$ cat src/rtl/jtpopeye_dma.sv
// Sprite DMA for the Popeye main board: once per frame, at blank start, it
// takes the Z80 bus and copies a fixed work-RAM window into the sprite buffer.
module jtpopeye_dma #(
    parameter int              AW       = 11,
    parameter logic [AW-1:0]   SRC_BASE = 11'h400,
    parameter logic [9:0]      LEN      = 10'd384,
    parameter logic [7:0]      TIMEOUT  = 8'd255
) (
    input  logic          clk,
    input  logic          rst_n,
    input  logic          cen,
    input  logic          LVBL,
    input  logic          busak_n,
    input  logic [7:0]    ram_dout,
    output logic          bus_req,
    output logic          DMCS,
    output logic [AW-1:0] dma_addr,
    output logic [9:0]    obj_addr,
    output logic [7:0]    obj_din,
    output logic          obj_we,
    output logic          busy,
    output logic          timeout_err
);

    typedef enum logic [1:0] {
        IDLE = 2'd0,
        REQ  = 2'd1,
        XFER = 2'd2,
        REL  = 2'd3
    } state_t;

    localparam logic [9:0] LAST = LEN - 10'd1;

    state_t        state_q;
    logic          lvbl_q;
    logic [7:0]    wait_q;
    logic [9:0]    cnt_q;
    logic          bus_req_q;
    logic          dmcs_q;
    logic          busy_q;
    logic          terr_q;
    logic          we_q;
    logic [AW-1:0] addr_q;
    logic [9:0]    obj_addr_q;

    logic          trig;
    logic [7:0]    wait_inc;

    // Blank start is a falling edge of the registered LVBL, seen on a cen
    assign trig     = lvbl_q & ~LVBL;
    assign wait_inc = wait_q + 8'd1;

    // Single FSM: bus request handshake, pipelined copy and bus release
    always_ff @(posedge clk or negedge rst_n) begin
        if (!rst_n) begin
            state_q    <= IDLE;
            lvbl_q     <= 1'b0;
            wait_q     <= 8'd0;
            cnt_q      <= 10'd0;
            bus_req_q  <= 1'b0;
            dmcs_q     <= 1'b0;
            busy_q     <= 1'b0;
            terr_q     <= 1'b0;
            we_q       <= 1'b0;
            addr_q     <= SRC_BASE;
            obj_addr_q <= 10'd0;
        end else if (cen) begin
            lvbl_q <= LVBL;
            case (state_q)
                IDLE: begin
                    if (trig) begin
                        state_q   <= REQ;
                        bus_req_q <= 1'b1;
                        busy_q    <= 1'b1;
                        wait_q    <= 8'd0;
                    end
                end
                REQ: begin
                    if (!busak_n) begin
                        state_q <= XFER;
                        dmcs_q  <= 1'b1;
                        addr_q  <= SRC_BASE;
                        cnt_q   <= 10'd0;
                    end else if (LVBL || wait_inc == TIMEOUT) begin
                        state_q   <= IDLE;
                        bus_req_q <= 1'b0;
                        busy_q    <= 1'b0;
                        terr_q    <= 1'b1;
                    end else begin
                        wait_q <= wait_inc;
                    end
                end
                XFER: begin
                    // Write side trails the address by one cen (RAM latency)
                    obj_addr_q <= cnt_q;
                    if (cnt_q < LAST) begin
                        addr_q <= addr_q + {{(AW-1){1'b0}}, 1'b1};
                    end
                    if (cnt_q == LEN) begin
                        state_q   <= REL;
                        we_q      <= 1'b0;
                        dmcs_q    <= 1'b0;
                        bus_req_q <= 1'b0;
                    end else begin
                        we_q  <= 1'b1;
                        cnt_q <= cnt_q + 10'd1;
                    end
                end
                REL: begin
                    state_q <= IDLE;
                    busy_q  <= 1'b0;
                end
                default: begin
                    state_q <= IDLE;
                end
            endcase
        end
    end

    assign bus_req     = bus_req_q;
    assign DMCS        = dmcs_q;
    assign dma_addr    = addr_q;
    assign obj_addr    = obj_addr_q;
    assign busy        = busy_q;
    assign timeout_err = terr_q;
    // Strobe qualified by cen so a slow sink never sees a multi-edge write
    assign obj_we      = we_q & cen;
    assign obj_din     = we_q ? ram_dout : 8'h00;

endmodule

$ cat config.mk
export PLATFORM = ihp-sg13g2
export DESIGN_NAME = jtpopeye_dma
export DESIGN_NICKNAME = d
export VERILOG_FILES = /design/src/rtl/jtpopeye_dma.sv
export SDC_FILE = /design/constraint.sdc
export NUM_CORES = 1
export LEC_CHECK = 0
export BUFFER_PORTS_ARGS = -buffer_cell sg13g2_buf_2
export CAP_MARGIN = 15
export CORE_UTILIZATION = 50
export CTS_CLUSTER_SIZE = 5
export DETAILED_ROUTE_END_ITERATION = 7
export PLACE_DENSITY = 0.82
export SYNTH_ARGS = -nofsm -noshare
export SYNTH_HDL_FRONTEND = slang
export SYNTH_SLANG_ARGS = --single-unit
$ cat constraint.sdc
create_clock -name clk -period 1.13 [get_ports clk]
set_clock_uncertainty 0.05 [all_clocks]
set_input_delay 0.1695 -clock clk [delete_from_list [all_inputs] [get_ports clk]]
set_output_delay 0.1695 -clock clk [all_outputs]
set_load 0.03 [all_outputs]
; After elaboration in Yosys (flattened, before gate mapping)
; Cells that the tools add are included.
[classes]
muxes = 25
addsub = 3
magnitude_cmp = 1
n_eq_ne = 14
n_bitwise = 3
n_reduce_logical = 15
[op_table]
columns = operator, count
row1 = 8-bit 2-to-1 mux, 4
row2 = 11-bit 2-to-1 mux, 2
row3 = 11-bit one-hot mux with 2 select lines, 1
row4 = 10-bit 2-to-1 mux, 2
row5 = 10-bit one-hot mux with 2 select lines, 1
row6 = 4-bit AND reduction, 5
row7 = "2-bit != test, second input constant", 8
row8 = 8-bit one-hot mux with 2 select lines, 1
row9 = "11-bit by 1-bit adder with 11-bit output, second input constant", 1
row10 = "10-bit by 1-bit adder with 10-bit output, second input constant", 1
row11 = "10-bit by 9-bit == test with 1-bit output, second input constant", 1
row12 = "10-bit by 9-bit less-than comparator with 1-bit output, second input constant", 1
row13 = 5-bit AND reduction, 2
row14 = "8-bit by 1-bit adder with 8-bit output, second input constant", 1
row15 = "8-bit == test, second input constant", 1
row16 = 2-bit 2-to-1 mux, 4
row17 = 2-bit one-hot mux with 4 select lines, 1
row18 = 1-bit 2-to-1 mux, 6
row19 = 1-bit one-hot mux with 3 select lines, 2
row20 = 6-bit AND reduction, 1
row21 = 3-bit nonzero test, 2
row22 = "2-bit == test, second input constant", 2
row23 = 2-bit nonzero test, 2
row24 = "3-bit != test, second input constant", 1
row25 = 7 further kinds, 8
[word_totals]
reg_bits = 47
out_inout_bits = 34
wordCells = 72
in_bits = 13

; Longest topological paths before layout
; Gate-level depths: netlist of the first run.
[logic_depth]
ltp_word = 6
depth_mapped = 8
ltp_nobuf = 5

; Worst setup path before layout of the first run
; Ideal clock, no wire load.
[synth_timing]
kind = register to register
start = register addr_q[0] (netlist: dma_addr[0])
end = register addr_q[8] (netlist: dma_addr[8])
period_less_slack_ps = 1198
required_time_ps = 959
stages_incl_launch_ff = 7
setup_slack_ps = -68
t_arrival_ps = 1027
cell_sequence = dfrbpq_1 > and4_1 > buf_2 > and3_1 > nand2_1 > and3_1 > or3_1
[synth_via]
elab_chain_len = 3
[synth_lines]
columns = item, line
row1 = from (decl), 43  ; logic [AW-1:0] addr_q;
row2 = from (signal assigned), 97  ; addr_q <= addr_q + {{(AW-1){1'b0}}, 1'b1};
row3 = 11-bit by 1-bit adder with 11-bit output, 97
row4 = 11-bit 2-to-1 mux, 96  ; if (cnt_q < LAST) begin
row5 = 11-bit one-hot mux with 2 select lines, 69  ; case (state_q)
; Every way passes these cells. The select of a mux whose other input is x is not followed.
; A chain may end at the register's enable or synchronous reset.

; Worst setup path after layout of the first run
[layout_timing]
start = register state_q[0]
end = register cnt_q[8]
[layout_via]
elab_chain_len = 3
[layout_lines]
columns = item, line
row1 = from (decl), 34  ; state_t state_q;
row2 = from (signal assigned), 56  ; state_q <= IDLE;
row3 = from (signal assigned), 72  ; state_q <= REQ;
row4 = from (signal assigned), 80  ; state_q <= XFER;
row5 = 2-bit == test / 2-bit by 1-bit == test with 1-bit output (equally long branches), 69
row6 = 2-bit != test (no line) / 2-bit nonzero test (equally long branches), -
row7 = 4-bit AND reduction (no line), -
row8 = to (signal assigned), 106  ; cnt_q <= cnt_q + 10'd1;
row9 = to (decl), 37  ; logic [9:0] cnt_q;
; Parallel ways exist; a longest one is shown, timed or not.

==> flow_summary.toml, run 1 <==
[status]
outcome = "finished, violations left"
violations = "negative setup slack"

[cts]
clock_path_buffers = 2
htree_levels = 3
cts_made_buffers = 9
clk_latency_ns = 0.24
cts.clk_slew.worst_paths_ns = 0.05
cts_tree = "built"
clock_sink_count = 47
cts_root_buf = "buf_4"

[yosys]
synth-seq-cells = 47
syn_avg_cell_area_um2 = 16.7
synth_cell_types = 35
synthCells = 274
syn_area_mm2 = 0.00457
synth-warning-count = 1
synth_seq_area_share = 0.504
synth_nets = 287

[setup_path]
end_kind = "flop"
cp.arrival_ns = 1.31
path_max_fanout = 5
crit_chain = "buf_2 > nand2b_2 > nor2_2 > a21oi_2 > buf_1 > or3_2 > a21oi_1"
r2r-end = "cnt_q[8]"
critPathSlowestCell = "dfrbpq_2"
r2r_cells = 7
critPathMaxStageDelay_ns = 0.20
cp-start-kind = "flop"
critPathKind = "reg2reg"
required_ns = 1.18
r2r-start = "state_q[0]"
r2r_setup_slack_ns = -0.13

[sta]
finalHoldViolations = 0
setup_viol = 19
drv_fanout = 0
fmax_mhz = 794
slew_violations = 0
min_period_ns = 1.26
fin_ws_ns = -0.129
rsz0062_at_grt = "true"
worst_slew_pin_slew_ns = 0.238
slew_headroom = 0.905
fin_crit_sh = 1.11

[grt]
grt_max_degree = 9
grt_pass1_vias = 2392
grt.total_usage = 0.0735
antenna_found_initial = 0
globalRoute.totalOverflow = 0
grt_pass1_wl_um = 14500

[route]
dr_total_vias = 2503
drtAntennaViolNets = 0
routedWlPerCell_um = 24.3
route.detailed.vias_per_inst = 6.09
drtIter0Drc = 220
first_pass_iters = 5
wirelength_um = 10000
route.detailed.drc = 0

[cells_and_area]
layout_common_cells = "buf_1 (67), buf_2 (62), o21ai_1 (39)"
fin_nets = 420
area_growth_pct = 29.5
layout_commonest_cell = "buf_1"
diodes = 0
instances_no_fill = 411
drive_above_1_share = 0.302

[pwr]
p_sw_mw = 1.51
pwr-share-comb = 0.325
seq_power_share = 0.534
vdd_drop_max_v = 0.0136
p_leak_nw = 214
p_total_mw = 5.24
p_sw_frac = 0.289
p_clk_frac = 0.140
intPower_mw = 3.73
power-per-cell-area_mw_per_mm2 = 886

[flow_run]
drv_cap = 0

[die]
core_region_area_mm2 = 0.00862
die_h_um = 131
die_area_mm2 = 0.0171
die-width_um = 131
initial_core_util = 0.530
num_rows = 24
nWellTaps = 0
io_pins = 47

[place]
placedCellCount = 374
portBuffers = 46
place_congestion = 0.560
dp_hpwl_um = 6900

[worst_hold_path]
min_path_type = "in2async"
synth_stat cells:
| cell type | number | area share |
|---|---|---|
| buf_2 | 2 | 0.0040 |
| or3_1 | 2 | 0.0056 |
| a21oi_1 | 19 | 0.038 |
| nor3_1 | 2 | 0.0040 |
| nor4_1 | 4 | 0.0095 |
| buf_4 | 3 | 0.0095 |
| nor2b_1 | 3 | 0.0060 |
| o21ai_1 | 39 | 0.077 |
| or3_2 | 4 | 0.013 |
| nor4_2 | 1 | 0.0048 |
| nand2_1 | 28 | 0.044 |
| xnor2_1 | 1 | 0.0032 |
| a21oi_2 | 1 | 0.0032 |
| and4_2 | 1 | 0.0036 |
| or4_1 | 1 | 0.0032 |
| nor2_2 | 2 | 0.0048 |
| nand4_1 | 5 | 0.012 |
| xor2_1 | 4 | 0.013 |
| or2_2 | 1 | 0.0024 |
| inv_1 | 8 | 0.0095 |
| and4_1 | 3 | 0.0095 |
| nand2b_1 | 8 | 0.016 |
| and2_1 | 15 | 0.030 |
| buf_8 | 2 | 0.010 |
| dfrbpq_1 | 47 | 0.50 |
| mux2_2 | 1 | 0.0044 |
| a21o_1 | 7 | 0.019 |
| mux2_1 | 10 | 0.040 |
| nand3b_1 | 6 | 0.017 |
| a22oi_1 | 2 | 0.0047 |
| buf_1 | 3 | 0.0048 |
| nor3_2 | 1 | 0.0036 |
| nor2_1 | 25 | 0.040 |
| and3_1 | 2 | 0.0056 |
| nand3_1 | 11 | 0.022 |
registers in the layout, summed over array words and instances, names as in the netlist:
name	count
state_q	2
dma_addr	11
busy	1
wait_q	8
lvbl_q	1
DMCS	1
we_q	1
cnt_q	10
timeout_err	1
obj_addr	10
bus_req	1
final cells by class:
class                      instances  area, µm²
inverter                           8       45.4
clock inverter                     1       5.44
sequential                        47       2330
timing repair buffer             132       1190
fill                             378       2710
clock buffer                      14        167
multi-input combinational        209       2180
metrics by stage:
stage          instance area [µm²]  worst slack, ns  utilization  hold slack, ns  setup TNS, ns
3_5_place_dp                  5390          -0.0830        0.625           0.237         -0.540
6_report                      5920           -0.129        0.686           0.135         -0.780
4_1_cts                       5640          0.00289        0.654           0.115              0
5_1_grt                       5920           -0.186        0.686           0.107          -2.54
3_3_place_gp                  5390          0.00108        0.625           0.224              0
2_1_floorplan                 4580           0.0174            -           0.217              0
logic make-up (layout without fill, tap and decap cells):
family                    Yosys count  in the layout  synth area share
muxes                              11             11            0.0441
and+or+nand+nor                   125            125             0.255
xor gates and xnor gates            5              5            0.0159
buffers and inverters              18            155            0.0381
DFF                                47             47             0.504
AOI/OAI and AO/OA                  68             68             0.143
layer usage:
layer | GRT usage | wire, µm | up-vias
Metal5 | 0 | 33 | -
Metal3 | 0.119 | 4190 | 120
Metal1 | - | - | 1269
Metal4 | 0.000548 | 829 | 5
Metal2 | 0.182 | 4940 | 1109
critical path: cells and delay by family (launching register included):
kind / cells / cell delay, ns
AND/OR/NAND/NOR: 3 / 0.39
AO/OA/AOI/OAI: 2 / 0.28
buffers and inverters: 2 / 0.21
flip-flops: 1 / 0.20
power by group through the flow:
stage               clock network, mW  logic (mW)  registers (mW)
floorplan                           0       0.873            2.92
global placement                    0        1.44            2.80
detailed placement                  0        1.48            2.81
CTS                             0.743        1.54            2.78
global route                    0.827        1.85            2.82
finish                          0.736        1.71            2.80
worst max-delay path by stage:
stage | startpoint | to | slack (ns) | cells past startpoint
final | state_q[0] | cnt_q[8] | -0.13 | 7
after global routing | state_q[0] | cnt_q[8] | -0.19 | 7
after CTS | state_q[0] | cnt_q[5] | 0.003 | 8
after detailed placement | cnt_q[1] | cnt_q[9] | -0.08 | 6
after global placement | cnt_q[1] | cnt_q[1] | 0.001 | 6
after floorplan | dma_addr[1] | dma_addr[8] | 0.02 | 6
timing repair:
action / CTS / global route
hold endpoints to repair: 0 / 0
endpoints found under the setup margin: 14 / 40
setup buffers: 7 / 15
hold buffers: 0 / 0
resized for setup: 4 / 42
pin swaps: 3 / 29
Note: power is estimated with default switching activity, not from simulation.
==> run 2: changes to the inputs <==
Settings changed: CTS_BUF_LIST set to sg13g2_buf_4 sg13g2_buf_8.
==> run 2 against run 1 <==
  * The flow still finishes with violations (negative setup slack)
  * Worst setup slack gained 0.0092 ns
  * First-iteration DRC count shrank 5.0%
  * Clock power shrank 5.7%
  * Via count grew 0.80%
  * Register-to-register slack is essentially flat
  * Sequential share of layout area shrank 0.45 points
  * Count of clock-buffer cells in the layout shrank 5
  * Critical path type unchanged
==> flow_summary.toml, run 2 (same netlist as run 1, synthesis figures left out) <==
[flow_run]
drv_cap = 0

[grt]
antenna_found_initial = 0
grt_pass1_wl_um = 14500
grt_pass1_vias = 2414
grt_max_degree = 9
globalRoute.totalOverflow = 0
grt.total_usage = 0.0737

[setup_path]
cp.arrival_ns = 1.31
critPathKind = "reg2reg"
cp-start-kind = "flop"
path_max_fanout = 5
critPathMaxStageDelay_ns = 0.21
end_kind = "flop"
critPathSlowestCell = "dfrbpq_2"
required_ns = 1.19
crit_chain = "nor4_2 > nand3_1 > a21oi_2 > buf_4 > or3_2 > a21oi_1"

[sta]
setup_viol = 16
finalHoldViolations = 0
fmax_mhz = 800
fin_ws_ns = -0.120
drv_fanout = 0
worst_slew_pin_slew_ns = 0.212
slew_violations = 0
rsz0062_at_grt = "true"
fin_crit_sh = 1.11
slew_headroom = 0.915
min_period_ns = 1.25

[cells_and_area]
fin_nets = 419
utilization = 0.694
nFillCells = 377
drive_above_1_share = 0.307
area_growth_pct = 30.9
multi_input_area_mm2 = 0.00218
diodes = 0
layout_common_cells = "buf_2 (62), buf_1 (59), o21ai_1 (39)"
layout_commonest_cell = "buf_2"
largest_register_ffs = 11
final-seq-area_mm2 = 0.00233

[route]
routedWlPerCell_um = 24.0
wl_metal4_um = 777
wl_metal3_um = 4080
route.detailed.drc = 0
drtIter0Drc = 209
first_pass_iters = 4
dr_total_vias = 2523
route.detailed.vias_per_inst = 6.15
wl_metal2_um = 4920
wirelength_um = 9840
drtAntennaViolNets = 0

[pwr]
p_leak_nw = 212
power-per-cell-area_mw_per_mm2 = 899
vdd_drop_max_v = 0.0104

[cts]
clock_path_buffers = 2
clock_sink_count = 47
htree_levels = 3
cts.clk_slew.worst_paths_ns = 0.05
cts_made_buffers = 9
clk_latency_ns = 0.23
cts_root_buf = "buf_4"
cts_tree = "built"

[place]
dp_slack_ns = -0.0830
dp_hpwl_um = 6900
portBuffers = 46
place_congestion = 0.560

[die]
core_region_area_mm2 = 0.00862
num_rows = 24
nWellTaps = 0
die_area_mm2 = 0.0171
initial_core_util = 0.530
die-width_um = 131
die_h_um = 131
io_pins = 47

[status]
violations = "negative setup slack"
outcome = "finished, violations left"

[worst_hold_path]
min_path_type = "in2async"
run 2: cell count changes in the layout (fill, tap and decap cells not counted), sizes merged:
cell | previous run | this run
inv | 9 | 14
buf | 146 | 140
run 2: worst max-delay path: cells and delay by family (launching register included):
kind | cells | cell delay (ns)
AND/OR/NAND/NOR | 3 | 0.45
AO/OA/AOI/OAI | 2 | 0.26
flip-flops | 1 | 0.21
buffers and inverters | 1 | 0.15
run 2: path summary, 6_finish.rpt:
kind	start	endpoint	slack (ns)	cells past startpoint
min	rst_n	obj_addr[3]	0.14	1
min in group clk	cen	lvbl_q	0.15	2
max in group asynchronous	rst_n	timeout_err	0.54	3
max	cnt_q[4]	cnt_q[4]	-0.12	6
min reg2reg	timeout_err	timeout_err	0.24	1
max reg2reg	cnt_q[4]	cnt_q[4]	-0.12	6
run 2: final cells by class:
type                    count  area share
repair buffers            131       0.211
multi-input cells         209       0.365
clock buffers               9      0.0218
flip-flops and latches     47       0.389
clock inverters             6     0.00546
inverters                   8     0.00758
run 2: timing repair:
| item | 4_1_cts | 5_1_grt |
|---|---|---|
| hold endpoints to repair | 0 | 0 |
| pin swaps | 4 | 35 |
| gates resized for setup | 5 | 43 |
| hold buffers | 0 | 0 |
| endpoints found under the setup margin | 14 | 41 |
| setup buffers | 8 | 13 |
run 2: stage by stage:
step                cells  TNS, ns  power (mW)  hold slack (ns)  instance area (µm²)
floorplan             274        0        3.79            0.217                 4580
global placement      374        0        4.24            0.224                 5390
detailed placement    374   -0.540        4.29            0.237                 5390
CTS                   397        0        5.03            0.114                 5640
global route          410    -2.32        5.63            0.117                 5980
finish                410   -0.914        5.37            0.142                 5980
run 2: power breakdown:
part | internal [mW] | switching (mW)
sequential | 2.66 | 0.144
clock | 0.310 | 0.384
combinational | 0.875 | 1.00
total | 3.84 | 1.53
run 2: metal layers:
| metal | vias to the layer above | track usage | part of all wire |
|---|---|---|---|
| Metal1 | 1270 | - | - |
| Metal4 | 6 | 0.00137 | 0.079 |
| Metal5 | - | 0 | 0.0069 |
| Metal2 | 1137 | 0.183 | 0.50 |
| Metal3 | 110 | 0.119 | 0.41 |
==> run 3: changes to the inputs <==
==> constraint.sdc (replaced) <==
create_clock -name clk -period 1.13 [get_ports clk]
set_clock_uncertainty 0.05 [all_clocks]
set_input_delay 0.0565 -clock clk [delete_from_list [all_inputs] [get_ports clk]]
set_output_delay 0.0565 -clock clk [all_outputs]
set_load 0.03 [all_outputs]
==> run 3 against run 2 <==
  * The run still ends with negative setup slack unresolved
  * Non-clock buffer count fell by 4
  * Sequential power is essentially flat
  * Hold slack lost 0.13 ns
  * Routed wire length decreased by 3.4%
  * First-iteration DRC count shrank 13%
  * Count of clock-buffer cells in the layout unchanged
  * Critical endpoint is now cnt_q[2]
  * Highest routed layer is now Metal4
==> flow_summary.toml, run 3 (same netlist as run 1, synthesis figures left out) <==
[sta]
setup_viol = 17
fin_crit_sh = 1.05
finalHoldViolations = 0
min_period_ns = 1.19
worst_slew_pin_slew_ns = 0.245
slew_violations = 0
drv_fanout = 0
fin_setup_tns_ns = -0.628
slew_headroom = 0.902
fin_ws_ns = -0.0587
rsz0062_at_grt = "true"
fmax_mhz = 841
hold_slack_ns = 0.0137

[die]
io_pins = 47
die_h_um = 131
num_rows = 24
die_area_mm2 = 0.0171
core_region_area_mm2 = 0.00862
nWellTaps = 0
initial_core_util = 0.530
die-width_um = 131

[cts]
cts_root_buf = "buf_4"
cts_tree = "built"
clk_latency_ns = 0.24
cts_made_buffers = 9
htree_levels = 3
clock_sink_count = 47
cts.clk_slew.worst_paths_ns = 0.05
clock_path_buffers = 2

[setup_path]
end_kind = "flop"
cp-start-kind = "flop"
required_ns = 1.20
critPathSlowestCell = "dfrbpq_2"
crit_chain = "nor4_2 > nand3_1 > a21oi_2 > buf_2 > o21ai_1 > a21oi_1"
cp.arrival_ns = 1.25
critPathMaxStageDelay_ns = 0.21
critPathKind = "reg2reg"
path_max_fanout = 6

[place]
dp_hpwl_um = 6860
place_congestion = 0.564
dp_slack_ns = -0.0742
portBuffers = 46

[route]
drtAntennaViolNets = 0
routedWlPerCell_um = 23.4
route.detailed.vias_per_inst = 6.04
first_pass_iters = 4
route.detailed.drc = 0
dr_total_vias = 2457
drtIter0Drc = 182
wirelength_um = 9510

[status]
violations = "negative setup slack"
outcome = "finished, violations left"

[grt]
grt_max_degree = 9
grt_pass1_wl_um = 14600
grt_pass1_vias = 2442
globalRoute.totalOverflow = 0
grtUsagemetal2 = 0.181
grt.total_usage = 0.0737
grt_use_metal3 = 0.120
grt_busiest_layer = "Metal2"
use_metal4 = 0.00110
antenna_found_initial = 0

[cells_and_area]
largest_register_ffs = 11
fin_nets = 415
layout_commonest_cell = "buf_2"
drive_above_1_share = 0.295
layout_common_cells = "buf_2 (59), buf_1 (57), o21ai_1 (39)"
diodes = 0
area_growth_pct = 29.0

[flow_run]
drv_cap = 0

[pwr]
p_leak_nw = 209
power-per-cell-area_mw_per_mm2 = 888
vdd_drop_max_v = 0.0112

[worst_hold_path]
min_path_type = "in2reg"
## run 3: cell count changes in the layout (fill, tap and decap cells not counted), sizes merged
cell / before / now
buf: 140 / 134
inv: 14 / 15
dlygate4sd3: 0 / 2
## run 3: routing by layer
layer | routed length [µm] | up-vias
Metal5 | 0 | -
Metal4 | 298 | 0
Metal3 | 4320 | 69
Metal2 | 4890 | 1131
Metal1 | - | 1257
## run 3: report_power, final
part	internal, mW	total, mW	switching, mW
Combinational	0.751	1.73	0.982
Sequential	2.66	2.81	0.151
Clock	0.312	0.691	0.380
Total	3.72	5.24	1.51
## run 3: worst max-delay path: cells and delay by family, from the launching register on
| kind | cells | cell delay [ns] |
|---|---|---|
| flops | 1 | 0.21 |
| buf+inv | 1 | 0.14 |
| simple gates | 2 | 0.34 |
| compound gates | 3 | 0.33 |
## run 3: timing repair
action / 4_1_cts / 5_1_grt
pin swaps: 5 / 31
hold endpoints to repair: 0 / 4
setup buffers: 2 / 18
resized for setup: 7 / 35
setup endpoints to repair: 14 / 37
hold buffers: 0 / 2
## run 3: worst paths after layout
check,from,endpoint,slack [ns],depth (start not counted)
worst max-delay path,cnt_q[0],cnt_q[2],-0.06,6
worst min-delay path,LVBL,wait_q[0],0.01,3
worst max register to register,cnt_q[0],cnt_q[2],-0.06,6
worst min register to register,timeout_err,timeout_err,0.24,1
max in group asynchronous,rst_n,dma_addr[10],0.32,4
min in group asynchronous,rst_n,obj_addr[3],0.38,2
## run 3: final cells by class
type	instances	area, µm²
clock inverter	7	38.1
sequential	47	2330
clock buffer	9	131
timing repair buffer	127	1180
fill	406	2730
inverter	8	43.5
multi-input combinational	209	2180
## run 3: through the flow
step / utilization / std cells / instance area (µm²) / total power [mW]
3_5_place_dp: 0.622 / 369 / 5370 / 4.32
3_3_place_gp: 0.622 / 369 / 5370 / 4.26
6_report: 0.684 / 407 / 5890 / 5.24
2_1_floorplan: - / 274 / 4580 / 3.79
4_1_cts: 0.647 / 387 / 5580 / 5.04
5_1_grt: 0.684 / 407 / 5890 / 5.47
